This design was run with a modified .lib file in place of the original IHP SG13G2 PDK's. Gate delays, capacitances and power were changed (see the excerpt below), so these are not the results of the original IHP SG13G2. The PDK's .lef, .gds and wire RC files are unchanged.

--- src/rtl/decode_scan_ctrl.sv ---
// Sequencer for the dual 2-to-4 decoder stage: sweeps codes 0..3 on bank A,
// bank B, or A then B, holding each code for DWELL cycles. All outputs registered.
module decode_scan_ctrl #(
  parameter int DWELL   = 4,
  parameter int DWELL_W = 8
) (
  input  logic       clk,
  input  logic       rst_n,
  input  logic       start,
  input  logic       stop,
  input  logic [1:0] mode,
  output logic [1:0] x,
  output logic [1:0] y,
  output logic       en1,
  output logic       en2,
  output logic       s,
  output logic       busy,
  output logic       sweep_done
);

  if (DWELL < 1 || DWELL >= (1 << DWELL_W)) begin : g_bad_dwell
    $error("decode_scan_ctrl: DWELL must be in 1..2**DWELL_W-1");
  end

  typedef enum logic [1:0] {
    IDLE  = 2'd0,
    RUN_A = 2'd1,
    RUN_B = 2'd2
  } state_e;

  localparam logic [DWELL_W-1:0] DWELL_LAST = DWELL_W'(DWELL - 1);

  state_e             state_q, state_d;
  logic [1:0]         code_q, code_d;
  logic [DWELL_W-1:0] dwell_q, dwell_d;
  logic [1:0]         mode_q, mode_d;
  logic               sweep_q, sweep_d;
  logic [1:0]         x_q, x_d, y_q, y_d;
  logic               en1_q, en1_d, en2_q, en2_d, s_q, s_d, busy_q, busy_d;

  logic last_dwell;
  assign last_dwell = (dwell_q == DWELL_LAST);

  // NOTE: every variable driven here gets a default first, so no path
  // through the case/if tree can leave it unassigned and infer a latch.
  always_comb begin
    state_d = state_q;
    code_d  = code_q;
    dwell_d = dwell_q;
    mode_d  = mode_q;
    sweep_d = 1'b0;

    if (stop) begin
      state_d = IDLE;
      code_d  = 2'd0;
      dwell_d = '0;
    end else begin
      unique case (state_q)
        IDLE: begin
          if (start) begin
            mode_d  = mode;
            code_d  = 2'd0;
            dwell_d = '0;
            state_d = (mode == 2'b01) ? RUN_B : RUN_A;
          end
        end
        RUN_A, RUN_B: begin
          if (last_dwell) begin
            dwell_d = '0;
            code_d  = code_q + 2'd1;
            if (code_q == 2'd3) begin
              // A->B hand-off continues the same sweep; every other bank end
              // starts a new one.
              if (state_q == RUN_A) begin
                if (mode_q[1]) state_d = RUN_B;
                else           sweep_d = 1'b1;
              end else begin
                if (mode_q[1]) state_d = RUN_A;
                sweep_d = 1'b1;
              end
            end
          end else begin
            dwell_d = dwell_q + 1'b1;
          end
        end
        default: state_d = IDLE;
      endcase
    end

    // Outputs are decoded from the next state so they register on the same edge.
    x_d    = (state_d == RUN_A) ? code_d : 2'd0;
    y_d    = (state_d == RUN_B) ? code_d : 2'd0;
    en1_d  = (state_d == RUN_A);
    en2_d  = (state_d == RUN_B);
    s_d    = (state_d == RUN_B);
    busy_d = (state_d != IDLE);
  end

  // NOTE: sequential state uses non-blocking assignments so all registers
  // update from the same pre-edge values.
  always_ff @(posedge clk or negedge rst_n) begin
    if (!rst_n) begin
      state_q <= IDLE;
      code_q  <= 2'd0;
      dwell_q <= '0;
      mode_q  <= 2'd0;
      sweep_q <= 1'b0;
      x_q     <= 2'd0;
      y_q     <= 2'd0;
      en1_q   <= 1'b0;
      en2_q   <= 1'b0;
      s_q     <= 1'b0;
      busy_q  <= 1'b0;
    end else begin
      state_q <= state_d;
      code_q  <= code_d;
      dwell_q <= dwell_d;
      mode_q  <= mode_d;
      sweep_q <= sweep_d;
      x_q     <= x_d;
      y_q     <= y_d;
      en1_q   <= en1_d;
      en2_q   <= en2_d;
      s_q     <= s_d;
      busy_q  <= busy_d;
    end
  end

  assign x          = x_q;
  assign y          = y_q;
  assign en1        = en1_q;
  assign en2        = en2_q;
  assign s          = s_q;
  assign busy       = busy_q;
  assign sweep_done = sweep_q;

endmodule

--- config.mk ---
export PLATFORM = ihp-sg13g2
export DESIGN_NAME = decode_scan_ctrl
export DESIGN_NICKNAME = d
export VERILOG_FILES = /design/src/rtl/decode_scan_ctrl.sv
export SDC_FILE = /design/constraint.sdc
export NUM_CORES = 1
export LEC_CHECK = 0
export BUFFER_PORTS_ARGS = -buffer_cell sg13g2_buf_2
export CAP_MARGIN = 30
export CORE_UTILIZATION = 48
export CTS_BUF_LIST = sg13g2_buf_8
export CTS_CLUSTER_DIAMETER = 120
export DETAILED_ROUTE_END_ITERATION = 7
export HOLD_SLACK_MARGIN = 0.03
export LIB_FILES = /design/modified/sg13g2_stdcell_typ_1p20V_25C.lib
export PLACE_DENSITY_LB_ADDON = 0.25
export SLEW_MARGIN = 20
export SYNTH_ARGS = -nofsm -noshare
export SYNTH_HDL_FRONTEND = slang
export SYNTH_SLANG_ARGS = --single-unit
--- constraint.sdc ---
create_clock -name clk -period 1.62 [get_ports clk]
set_input_delay 0.243 -clock clk [delete_from_list [all_inputs] [get_ports clk]]
set_output_delay 0.243 -clock clk [all_outputs]
set_load 0.02 [all_outputs]
--- ihp-sg13g2_excerpts/config.mk ---
# Some lines of ihp-sg13g2/config.mk
# A value set with ?= is a default, which the design's own settings replace.
export DONT_USE_CELLS += \
sg13g2_lgcp_1 \
sg13g2_sighold \
sg13g2_slgcp_1 \
sg13g2_dfrbp_2
export IO_PLACER_V ?= Metal2
export IO_PLACER_H ?= Metal3
export CORE_MARGIN ?= 17.5
export PLACE_DENSITY ?= 0.65
export MIN_ROUTING_LAYER    ?= Metal2
export MAX_ROUTING_LAYER    ?= Metal5
--- ihp-sg13g2_excerpts/tech.lef ---
# Some lines of ihp-sg13g2/lef/sg13g2_tech.lef
LAYER Metal2
  TYPE ROUTING ;
  DIRECTION VERTICAL ;
  PITCH 0.48 ;
  WIDTH 0.20 ;
END Metal2
LAYER Metal3
  TYPE ROUTING ;
  DIRECTION HORIZONTAL ;
  PITCH 0.42 ;
  WIDTH 0.20 ;
END Metal3
LAYER Metal4
  TYPE ROUTING ;
  DIRECTION VERTICAL ;
  PITCH 0.48 ;
  WIDTH 0.20 ;
END Metal4
LAYER Metal5
  TYPE ROUTING ;
  DIRECTION HORIZONTAL ;
  PITCH 0.42 ;
  WIDTH 0.20 ;
END Metal5
# Some lines of ihp-sg13g2/lef/sg13g2_stdcell.lef
SITE CoreSite
  CLASS CORE ;
  SIZE 0.48 BY 3.78 ;
END CoreSite
--- ihp-sg13g2_excerpts/setRC.tcl ---
# Some lines of ihp-sg13g2/setRC.tcl
# Resistance in kohm and capacitance in pF, per um of wire. Final timing uses extracted values instead.
set_layer_rc -layer Metal2 -resistance 2.53519E-03 -capacitance 1.69121E-04
set_layer_rc -layer Metal3 -resistance 1.54329E-03 -capacitance 1.82832E-04
set_layer_rc -layer Metal4 -resistance 6.31424E-04 -capacitance 1.66454E-04
set_layer_rc -layer Metal5 -resistance 6.84051E-04 -capacitance 8.57431E-05
set_wire_rc -signal -resistance 2.07259E-03 -capacitance 1.73072E-04
set_wire_rc -clock -resistance 2.48603E-03 -capacitance 1.44812E-04
--- ihp-sg13g2_excerpts/modified/cells.lib ---
/* modified .lib: these are not the original PDK's values */
/* An excerpt, not the whole library; the values are the modified ones that the flow read. It holds,
   for a selection of cell families, the type with the most instances after synthesis. Some cells of
   the worst setup path after layout are included. Some of that path's arcs have their delay table,
   with only the index points near the path's slews and loads. Where several tables fit an arc's
   edges, the slowest sets its delay; tables that set no delay on this path are left out. Further
   tables are examples, with their first few index points only. Other cells, attributes and tables
   are omitted. */
/* /design/modified/sg13g2_stdcell_typ_1p20V_25C.lib (modified) */
library (sg13g2_stdcell_typ_1p20V_25C) {
  delay_model : table_lookup;
  capacitive_load_unit (1,pf);
  leakage_power_unit : "1pW";
  time_unit : "1ns";
  voltage_unit : "1V";
  nom_voltage : 1.2;
  power_lut_template (POWER_7x7ds1) {
    variable_1 : input_transition_time;
    variable_2 : total_output_net_capacitance;
  }
  lu_table_template (TIMING_DELAY_7x7ds1) {
    variable_1 : input_net_transition;
    variable_2 : total_output_net_capacitance;
  }
  power_lut_template (passive_POWER_7x1ds1) {
    variable_1 : input_transition_time;
  }
  cell (sg13g2_a21oi_1) {
    area : 9.072;
    cell_leakage_power : 240.402;
    pin (Y) {
      direction : "output";
      function : "!((A1*A2)+B1)";
      internal_power () {
        related_pin : "B1";
        rise_power (POWER_7x7ds1) {
          index_1 ("0.0186, 0.0966");
          index_2 ("0.001, 0.0234, 0.039");
          values ( \
            "0.00156539, 0.00187772, 0.00184891", \
            "0.0015239, 0.00170401, 0.00173753" \
          );
        }
      }
    }
    pin (A1) {
      direction : "input";
      capacitance : 0.0030742;
    }
    pin (A2) {
      direction : "input";
      capacitance : 0.00311048;
    }
    pin (B1) {
      direction : "input";
      capacitance : 0.00293586;
    }
  }
  cell (sg13g2_a221oi_1) {
    area : 14.5152;
    pin (Y) {
      direction : "output";
      function : "!((A1*A2)+(B1*B2)+C1)";
      timing () {
        related_pin : "A2";
        timing_sense : negative_unate;
        timing_type : combinational;
        when : "(A1 * !B1 * !B2 * !C1)";
        cell_fall (TIMING_DELAY_7x7ds1) {
          index_1 ("0.0186, 0.0966, 0.174");
          index_2 ("0.001, 0.0234");
          values ( \
            "0.0833559, 0.234526", \
            "0.133474, 0.290918", \
            "0.169232, 0.341373" \
          );
        }
      }
    }
    pin (A1) {
      direction : "input";
      capacitance : 0.00302588;
    }
    pin (A2) {
      direction : "input";
      capacitance : 0.00306252;
    }
    pin (B1) {
      direction : "input";
      capacitance : 0.00298302;
    }
    pin (B2) {
      direction : "input";
      capacitance : 0.003081;
    }
    pin (C1) {
      direction : "input";
      capacitance : 0.00291302;
    }
  }
  cell (sg13g2_and2_1) {
    area : 9.072;
    cell_leakage_power : 176.141;
    pin (X) {
      direction : "output";
      function : "(A*B)";
      timing () {
        related_pin : "A";
        timing_sense : positive_unate;
        timing_type : combinational;
        cell_rise (TIMING_DELAY_7x7ds1) {
          index_1 ("0.0186, 0.0966");
          index_2 ("0.001, 0.0234, 0.039");
          values ( \
            "0.0881757, 0.179659, 0.237784", \
            "0.130988, 0.223766, 0.28179" \
          );
        }
      }
    }
    pin (A) {
      direction : "input";
      capacitance : 0.00289852;
    }
    pin (B) {
      direction : "input";
      capacitance : 0.00289118;
    }
  }
  cell (sg13g2_buf_1) {
    area : 7.2576;
    cell_leakage_power : 123.555;
    pin (X) {
      direction : "output";
      function : "A";
      timing () {
        related_pin : "A";
        timing_sense : positive_unate;
        timing_type : combinational;
        cell_fall (TIMING_DELAY_7x7ds1) {
          index_1 ("0.0966, 0.174");
          index_2 ("0.001, 0.0234, 0.039");
          values ( \
            "0.0769332, 0.127922, 0.159377", \
            "0.0948789, 0.147118, 0.17867" \
          );
        }
      }
    }
    pin (A) {
      direction : "input";
      capacitance : 0.0024671;
    }
  }
  cell (sg13g2_dfrbpq_1) {
    area : 48.9888;
    cell_leakage_power : 1041.45;
    pin (Q) {
      direction : "output";
      function : "IQ";
      timing () {
        related_pin : "CLK";
        timing_sense : non_unate;
        timing_type : rising_edge;
        cell_fall (TIMING_DELAY_7x7ds1) {
          index_1 ("0.0186, 0.0966");
          index_2 ("0.001, 0.0234");
          values ( \
            "0.191313, 0.259306", \
            "0.237949, 0.306098" \
          );
        }
      }
    }
    pin (CLK) {
      direction : "input";
      capacitance : 0.00312974;
      internal_power () {
        rise_power (passive_POWER_7x1ds1) {
          index_1 ("0.0186, 0.0966");
          values ( \
            "0.0109363, 0.0105539" \
          );
        }
      }
    }
    pin (D) {
      direction : "input";
      capacitance : 0.00160417;
    }
    pin (RESET_B) {
      direction : "input";
      capacitance : 0.00574793;
    }
    ff (IQ,IQN) {
      clear : "RESET_B'";
      clocked_on : "CLK";
      next_state : "D";
    }
  }
  cell (sg13g2_inv_1) {
    area : 5.4432;
    cell_leakage_power : 102.695;
    pin (Y) {
      direction : "output";
      function : "!(A)";
      timing () {
        related_pin : "A";
        timing_sense : negative_unate;
        timing_type : combinational;
        cell_rise (TIMING_DELAY_7x7ds1) {
          index_1 ("0.0186, 0.0966, 0.174");
          index_2 ("0.001, 0.0234, 0.039");
          values ( \
            "0.0180969, 0.0747093, 0.112761", \
            "0.0350534, 0.112094, 0.151661", \
            "0.0435242, 0.141706, 0.185889" \
          );
        }
      }
    }
    pin (A) {
      direction : "input";
      capacitance : 0.00298215;
    }
  }
  cell (sg13g2_mux2_1) {
    area : 18.144;
    cell_leakage_power : 490.215;
    pin (X) {
      direction : "output";
      function : "(!S*A0)+(S*A1)";
      timing () {
        related_pin : "A0";
        timing_sense : positive_unate;
        timing_type : combinational;
        cell_rise (TIMING_DELAY_7x7ds1) {
          index_1 ("0.0186, 0.0966");
          index_2 ("0.001, 0.0234, 0.039");
          values ( \
            "0.087094, 0.164946, 0.213881", \
            "0.126244, 0.204463, 0.253504" \
          );
        }
      }
    }
    pin (A0) {
      direction : "input";
      capacitance : 0.00328105;
    }
    pin (A1) {
      direction : "input";
      capacitance : 0.00340384;
    }
    pin (S) {
      direction : "input";
      capacitance : 0.00595937;
    }
  }
  cell (sg13g2_nand2_1) {
    area : 7.2576;
    cell_leakage_power : 111.306;
    pin (Y) {
      direction : "output";
      function : "!(A*B)";
      timing () {
        related_pin : "A";
        timing_sense : negative_unate;
        timing_type : combinational;
        cell_rise (TIMING_DELAY_7x7ds1) {
          index_1 ("0.0186, 0.0966");
          index_2 ("0.001, 0.0234, 0.039");
          values ( \
            "0.0254442, 0.0972835, 0.145708", \
            "0.0489503, 0.145055, 0.195206" \
          );
        }
      }
    }
    pin (A) {
      direction : "input";
      capacitance : 0.0034054;
    }
    pin (B) {
      direction : "input";
      capacitance : 0.00351418;
    }
  }
  cell (sg13g2_nor2_1) {
    area : 7.2576;
    cell_leakage_power : 127.702;
    pin (Y) {
      direction : "output";
      function : "!(A+B)";
      internal_power () {
        related_pin : "B";
        rise_power (POWER_7x7ds1) {
          index_1 ("0.0186, 0.0966");
          index_2 ("0.001, 0.0234");
          values ( \
            "0.00171762, 0.00203889", \
            "0.00165348, 0.00184412" \
          );
        }
      }
    }
    pin (A) {
      direction : "input";
      capacitance : 0.00377044;
    }
    pin (B) {
      direction : "input";
      capacitance : 0.00361963;
    }
  }
  cell (sg13g2_nor4_1) {
    area : 10.8864;
    pin (Y) {
      direction : "output";
      function : "!(A+B+C+D)";
      timing () {
        related_pin : "B";
        timing_sense : negative_unate;
        timing_type : combinational;
        cell_rise (TIMING_DELAY_7x7ds1) {
          index_1 ("0.0186, 0.0966");
          index_2 ("0.001, 0.0234");
          values ( \
            "0.156472, 0.532721", \
            "0.191809, 0.569791" \
          );
        }
      }
    }
    pin (A) {
      direction : "input";
      capacitance : 0.00370357;
    }
    pin (B) {
      direction : "input";
      capacitance : 0.00372372;
    }
    pin (C) {
      direction : "input";
      capacitance : 0.00368569;
    }
    pin (D) {
      direction : "input";
      capacitance : 0.00351241;
    }
  }
  cell (sg13g2_nor4_2) {
    area : 21.7728;
    pin (Y) {
      direction : "output";
      function : "!(A+B+C+D)";
      timing () {
        related_pin : "C";
        timing_sense : negative_unate;
        timing_type : combinational;
        cell_rise (TIMING_DELAY_7x7ds1) {
          index_1 ("0.0966, 0.174");
          index_2 ("0.001, 0.0468");
          values ( \
            "0.162383, 0.553607", \
            "0.184823, 0.587853" \
          );
        }
      }
    }
    pin (A) {
      direction : "input";
      capacitance : 0.00714101;
    }
    pin (B) {
      direction : "input";
      capacitance : 0.00708928;
    }
    pin (C) {
      direction : "input";
      capacitance : 0.00703335;
    }
    pin (D) {
      direction : "input";
      capacitance : 0.00686212;
    }
  }
  cell (sg13g2_o21ai_1) {
    area : 9.072;
    cell_leakage_power : 187.427;
    pin (Y) {
      direction : "output";
      function : "!((A1+A2)*B1)";
      timing () {
        related_pin : "A1";
        timing_sense : negative_unate;
        timing_type : combinational;
        cell_rise (TIMING_DELAY_7x7ds1) {
          index_1 ("0.0186, 0.0966, 0.174");
          index_2 ("0.001, 0.0234");
          values ( \
            "0.05481, 0.183374", \
            "0.0781856, 0.209946", \
            "0.0933849, 0.232687" \
          );
        }
      }
    }
    pin (A1) {
      direction : "input";
      capacitance : 0.00374242;
    }
    pin (A2) {
      direction : "input";
      capacitance : 0.00370807;
    }
    pin (B1) {
      direction : "input";
      capacitance : 0.00356269;
    }
  }
  cell (sg13g2_or3_1) {
    area : 12.7008;
    cell_leakage_power : 158.5;
    pin (X) {
      direction : "output";
      function : "(A+B+C)";
    }
    pin (A) {
      direction : "input";
      capacitance : 0.00267206;
    }
    pin (B) {
      direction : "input";
      capacitance : 0.00260346;
    }
    pin (C) {
      direction : "input";
      capacitance : 0.00247517;
    }
  }
  cell (sg13g2_or4_1) {
    area : 14.5152;
    pin (X) {
      direction : "output";
      function : "(A+B+C+D)";
      timing () {
        related_pin : "C";
        timing_sense : positive_unate;
        timing_type : combinational;
        cell_fall (TIMING_DELAY_7x7ds1) {
          index_1 ("0.0186, 0.0966");
          index_2 ("0.039, 0.0648");
          values ( \
            "0.332979, 0.402946", \
            "0.362468, 0.432166" \
          );
        }
      }
    }
    pin (A) {
      direction : "input";
      capacitance : 0.00266549;
    }
    pin (B) {
      direction : "input";
      capacitance : 0.00257206;
    }
    pin (C) {
      direction : "input";
      capacitance : 0.00253832;
    }
    pin (D) {
      direction : "input";
      capacitance : 0.00245376;
    }
  }
  cell (sg13g2_xnor2_1) {
    area : 14.5152;
    cell_leakage_power : 284.36;
    pin (Y) {
      direction : "output";
      function : "!(A^B)";
      timing () {
        related_pin : "A";
        timing_sense : non_unate;
        timing_type : combinational;
        cell_rise (TIMING_DELAY_7x7ds1) {
          index_1 ("0.0186, 0.0966, 0.174");
          index_2 ("0.001, 0.0234, 0.039");
          values ( \
            "0.0516763, 0.177094, 0.26253", \
            "0.0778409, 0.207654, 0.293435", \
            "0.0940948, 0.234049, 0.320571" \
          );
        }
      }
    }
    pin (A) {
      direction : "input";
      capacitance : 0.00697102;
    }
    pin (B) {
      direction : "input";
      capacitance : 0.0063095;
    }
  }
}
Results with the modified .lib:
Cells and area after synthesis, for the excerpt's cell types
instances and area
  library cell      count  area of all instances (µm²)
  dfrbpq_1          19     930.8
  nor2_1            16     116.1
  a21oi_1           13     117.9
  o21ai_1           6      54.4
  inv_1             6      32.7
  mux2_1            5      90.7
  nor4_1            5      54.4
  buf_1             5      36.3
  nand2_1           5      36.3
  or3_1             4      50.8
  and2_1            4      36.3
  a221oi_1          3      43.5
  nor4_2            2      43.5
  or4_1             2      29.0
  xnor2_1           1      14.5
  other types (12)  24     252.2
  total             120    1939.6

Cell delays on the worst setup path of the routed design
Loads are pin plus wire capacitance. Wire resistance can move a delay away from a plain table lookup.

start of the path
  kind = reg2reg
  clock arrival at the launching flip-flop = 0.1258 ns

arc by arc
  library cell  pins      edges         wire delay to the input (ns)  input transition (ns)  output load (pF)  arc delay (ns)
  dfrbpq_1      CLK -> Q  rise -> fall  0.0000                        0.0237                 0.0161            0.2401
  or4_1         C -> X    fall -> fall  0.0002                        0.0711                 0.0394            0.3537
  nor4_2        C -> Y    fall -> rise  0.0004                        0.1677                 0.0040            0.2090
  a221oi_1      A2 -> Y   rise -> fall  0.0000                        0.1571                 0.0035            0.1804
  buf_1         A -> X    fall -> fall  0.0000                        0.1256                 0.0175            0.1215
  nor4_1        B -> Y    fall -> rise  0.0002                        0.0578                 0.0030            0.2081

at the end point
  data arrival time = 1.4394 ns
  required time = 1.5455 ns
  path slack = 0.1061 ns

Results with the modified .lib:
==> impl_metrics.yaml <==
run_status:
  status: "finished clean"
setup_path:
  cp_num_buf_inv: 1
  r2r-end: "y[0]"
  cpLargestDelayFamily: "simple AND/OR/NAND/NOR gates"
  r2r_cells: 5
  r2r_slack_ns: 0.11
  crit_type: "flip-flop to flip-flop"
  slowest_stage: "or4_1"
  critPathMaxFanout: 7
  critical_path.startpoint: "dwell_q[5]"
  cp.depth: 5
  arrival_ns: 1.44
  cp_cell_sequence: "or4_1 -> nor4_2 -> a221oi_1 -> buf_1 -> nor4_1"
  worstReg2RegStart: "dwell_q[5]"
  worstSetupStartpointType: "flip-flop"
  endpoint: "y[0]"
  required_ns: 1.55
  end_kind: "flip-flop"
  critPathMaxStageDelay_ns: 0.35
detailed_routing:
  num_vias: 951
  metal4WireLength_um: 84
  vias_per_cell: 6.34
  metal3WireLength_um: 1440
  top_layer_used: "Metal5"
  drt_iter0_drc: 79
  wl_um: 3420
  wl_metal2_um: 1890
  ant_nets: 0
  drc: 0
  first_pass_iters: 4
  routedWlPerCell_um: 22.8
floorplan:
  pin_count: 15
  design.core.area_um2: 3800
  tap-cell-count: 0
  initial_core_util_pct: 51.0
  rows: 16
  dieWidth_um: 98.6
  die_h_um: 98.6
  die-area_um2: 9720
sta:
  finalClockSkew_ns: 0.00116
  slew_headroom_pct: 87.2
  setup_tns_ns: 0
  rsz0062_at_grt: "false"
  worst_pin_slew_ns: 0.322
  hold_viol: 0
  hold_slack_ns: 0.343
  fmax_ghz: 0.661
  fin_crit_ns: 1.51
  maxSlewViolCount: 0
  drv_fanout: 0
  fin_crit_sh_pct: 93.5
  setup_viol: 0
clocking:
  hold_buffers: 0
  cts.clk_slew.worst_paths_ns: 0.02
  cts_buffers: 5
  cts_sinks: 19
  cts_resized: 0
  postCtsSetupBuffers: 0
  cts_max_path_buffers: 2
  cts_tree: "done"
  clk_latency_ns: 0.13
  htree_num_levels: 2
  cts-root-buf: "buf_8"
logic_synthesis:
  avgSynthCellArea_um2: 16.2
  ys_ff_latch: 19
  synth_nets: 126
  ys_warn_count: 1
  synth_top_cell_by_area: "dfrbpq_1"
  yosysSeqAreaShare_pct: 48.0
  synth_flop_cell: "dfrbpq_1"
  synth.cell_area_um2: 1940
  synthDistinctLibCells: 27
  synth.area.top_cells: "dfrbpq_1, a21oi_1, nor2_1"
  synthCells: 120
  yosys.area.top_type_share_pct: 48.0
grt:
  grt_pass1_vias: 969
  grt_pass1_wl_um: 5730
  antenna_found_initial: 0
  grt_start_max_net_pins: 9
  grt_overflow: 0
  track_usage_pct: 5.62
cells_and_area:
  drive_gt1_share_pct: 16.0
  nNetsFinal: 157
  syn2layout_area_growth_pct: 16.2
  antenna-diode-count: 0
pwr:
  clockPowerShare_pct: 33.5
  intPower_uw: 975
  p_seq_share_pct: 55.5
  power_density_nw_per_um2: 539
  switching_share_pct: 19.6
  p_leak_nw: 163
  p_switching_uw: 238
  pwr-share-comb_pct: 11.1
  vdd_ir_drop_max_mv: 2.63
  totalPowerFinal_mw: 1.21
worst_hold_path:
  hold_class: "input pin to flip-flop"
placement:
  portBuffers: 14
  globalplace.congestion: 0.450
  dp_hpwl_um: 2610
flow_run:
  max_cap_viol_count: 0
power groups by stage:
| stage | Combinational, mW | Sequential, mW | Clock, mW |
|---|---|---|---|
| finish | 0.134 | 0.673 | 0.406 |
| detailed placement | 0.133 | 0.678 | 0 |
| global route | 0.153 | 0.676 | 0.433 |
| floorplan | 0.0750 | 0.683 | 0 |
| CTS | 0.134 | 0.673 | 0.414 |
| global placement | 0.127 | 0.677 | 0 |
per-layer routing:
layer   global-route usage [%]  vias to the layer above
Metal1                       -                      501
Metal2                    15.1                      431
Metal3                    8.24                       17
Metal4                       0                        2
Metal5                       0                        -
synthesized netlist by cell type (3+ instances only):
library cell	number
nor4_1	5
dfrbpq_1	19
nand2_1	5
inv_1	6
buf_1	5
a21oi_1	13
a221oi_1	3
or2_1	3
and2_1	4
nor3_1	6
or3_1	4
nor2_1	16
nand3_1	3
mux2_1	5
o21ai_1	6
sequential cells by signal (all words and copies together), names as in the netlist:
signal	flops
sweep_done	1
y	2
code_q	2
x	2
mode_q	1
en1	1
busy	1
s	1
dwell_q	8
worst reg2reg max path, delay by kind of cell (launching register included):
kind                   cells  stage delay (ns)
AO/OA/AOI/OAI              1             0.18
buffers and inverters      1             0.12
AND/OR/NAND/NOR            3             0.77
flip-flops                 1             0.24
through the flow:
| step | setup WS [ns] | cells | util, % | cell area (µm²) |
|---|---|---|---|---|
| floorplan | 0.137 | 120 | - | 1940 |
| global placement | 0.147 | 144 | 56.0 | 2130 |
| detailed placement | 0.125 | 144 | 56.0 | 2130 |
| CTS | 0.111 | 150 | 59.3 | 2250 |
| global route | 0.0180 | 150 | 59.3 | 2250 |
| finish | 0.106 | 150 | 59.3 | 2250 |
logic make-up (layout without fill, tap and decap cells):
logic type,Yosys count,in the layout,share of synthesized area [%]
AND/OR/NAND/NOR,57,57,28.7
AO/OA/AOI/OAI,25,25,13.1
flip-flops,19,19,48.0
buffers and inverters,13,43,4.77
multiplexers,5,5,4.68
XOR/XNOR,1,1,0.748
final cells by class:
class | instances | area (µm²)
Fill cell | 223 | 1550
Sequential cell | 19 | 931
Multi-Input combinational cell | 88 | 916
Timing Repair Buffer | 31 | 250
Clock buffer | 5 | 118
Inverter | 6 | 32.7
Clock inverter | 1 | 5.44
how the worst min path moves through the flow:
stage / slack [ns] / cells after the start / startpoint / end
floorplan: 0.36 / 0 / rst_n / busy
global placement: 0.40 / 2 / dwell_q[2] / dwell_q[2]
detailed placement: 0.39 / 2 / dwell_q[2] / dwell_q[2]
CTS: 0.34 / 1 / rst_n / dwell_q[2]
global route: 0.35 / 1 / rst_n / dwell_q[2]
finish: 0.34 / 2 / mode[1] / mode_q[1]
placed cells by master, fill, tap and decap left out:
cell       n
a21o_1     1
a21oi_1   13
a21oi_2    1
a221oi_1   3
a22oi_1    1
and2_1     4
buf_1     17
buf_2     14
buf_8      5
dfrbpq_1  19
inv_1      7
mux2_1     5
nand2_1    5
nand2b_1   2
nand3_1    3
nand3b_1   2
nor2_1    16
nor2b_1    1
nor3_1     6
nor4_1     5
nor4_2     2
o21ai_1    6
or2_1      3
or3_1      4
or3_2      2
or4_1      2
xnor2_1    1
Note: power is estimated with default switching activity, not from simulation.
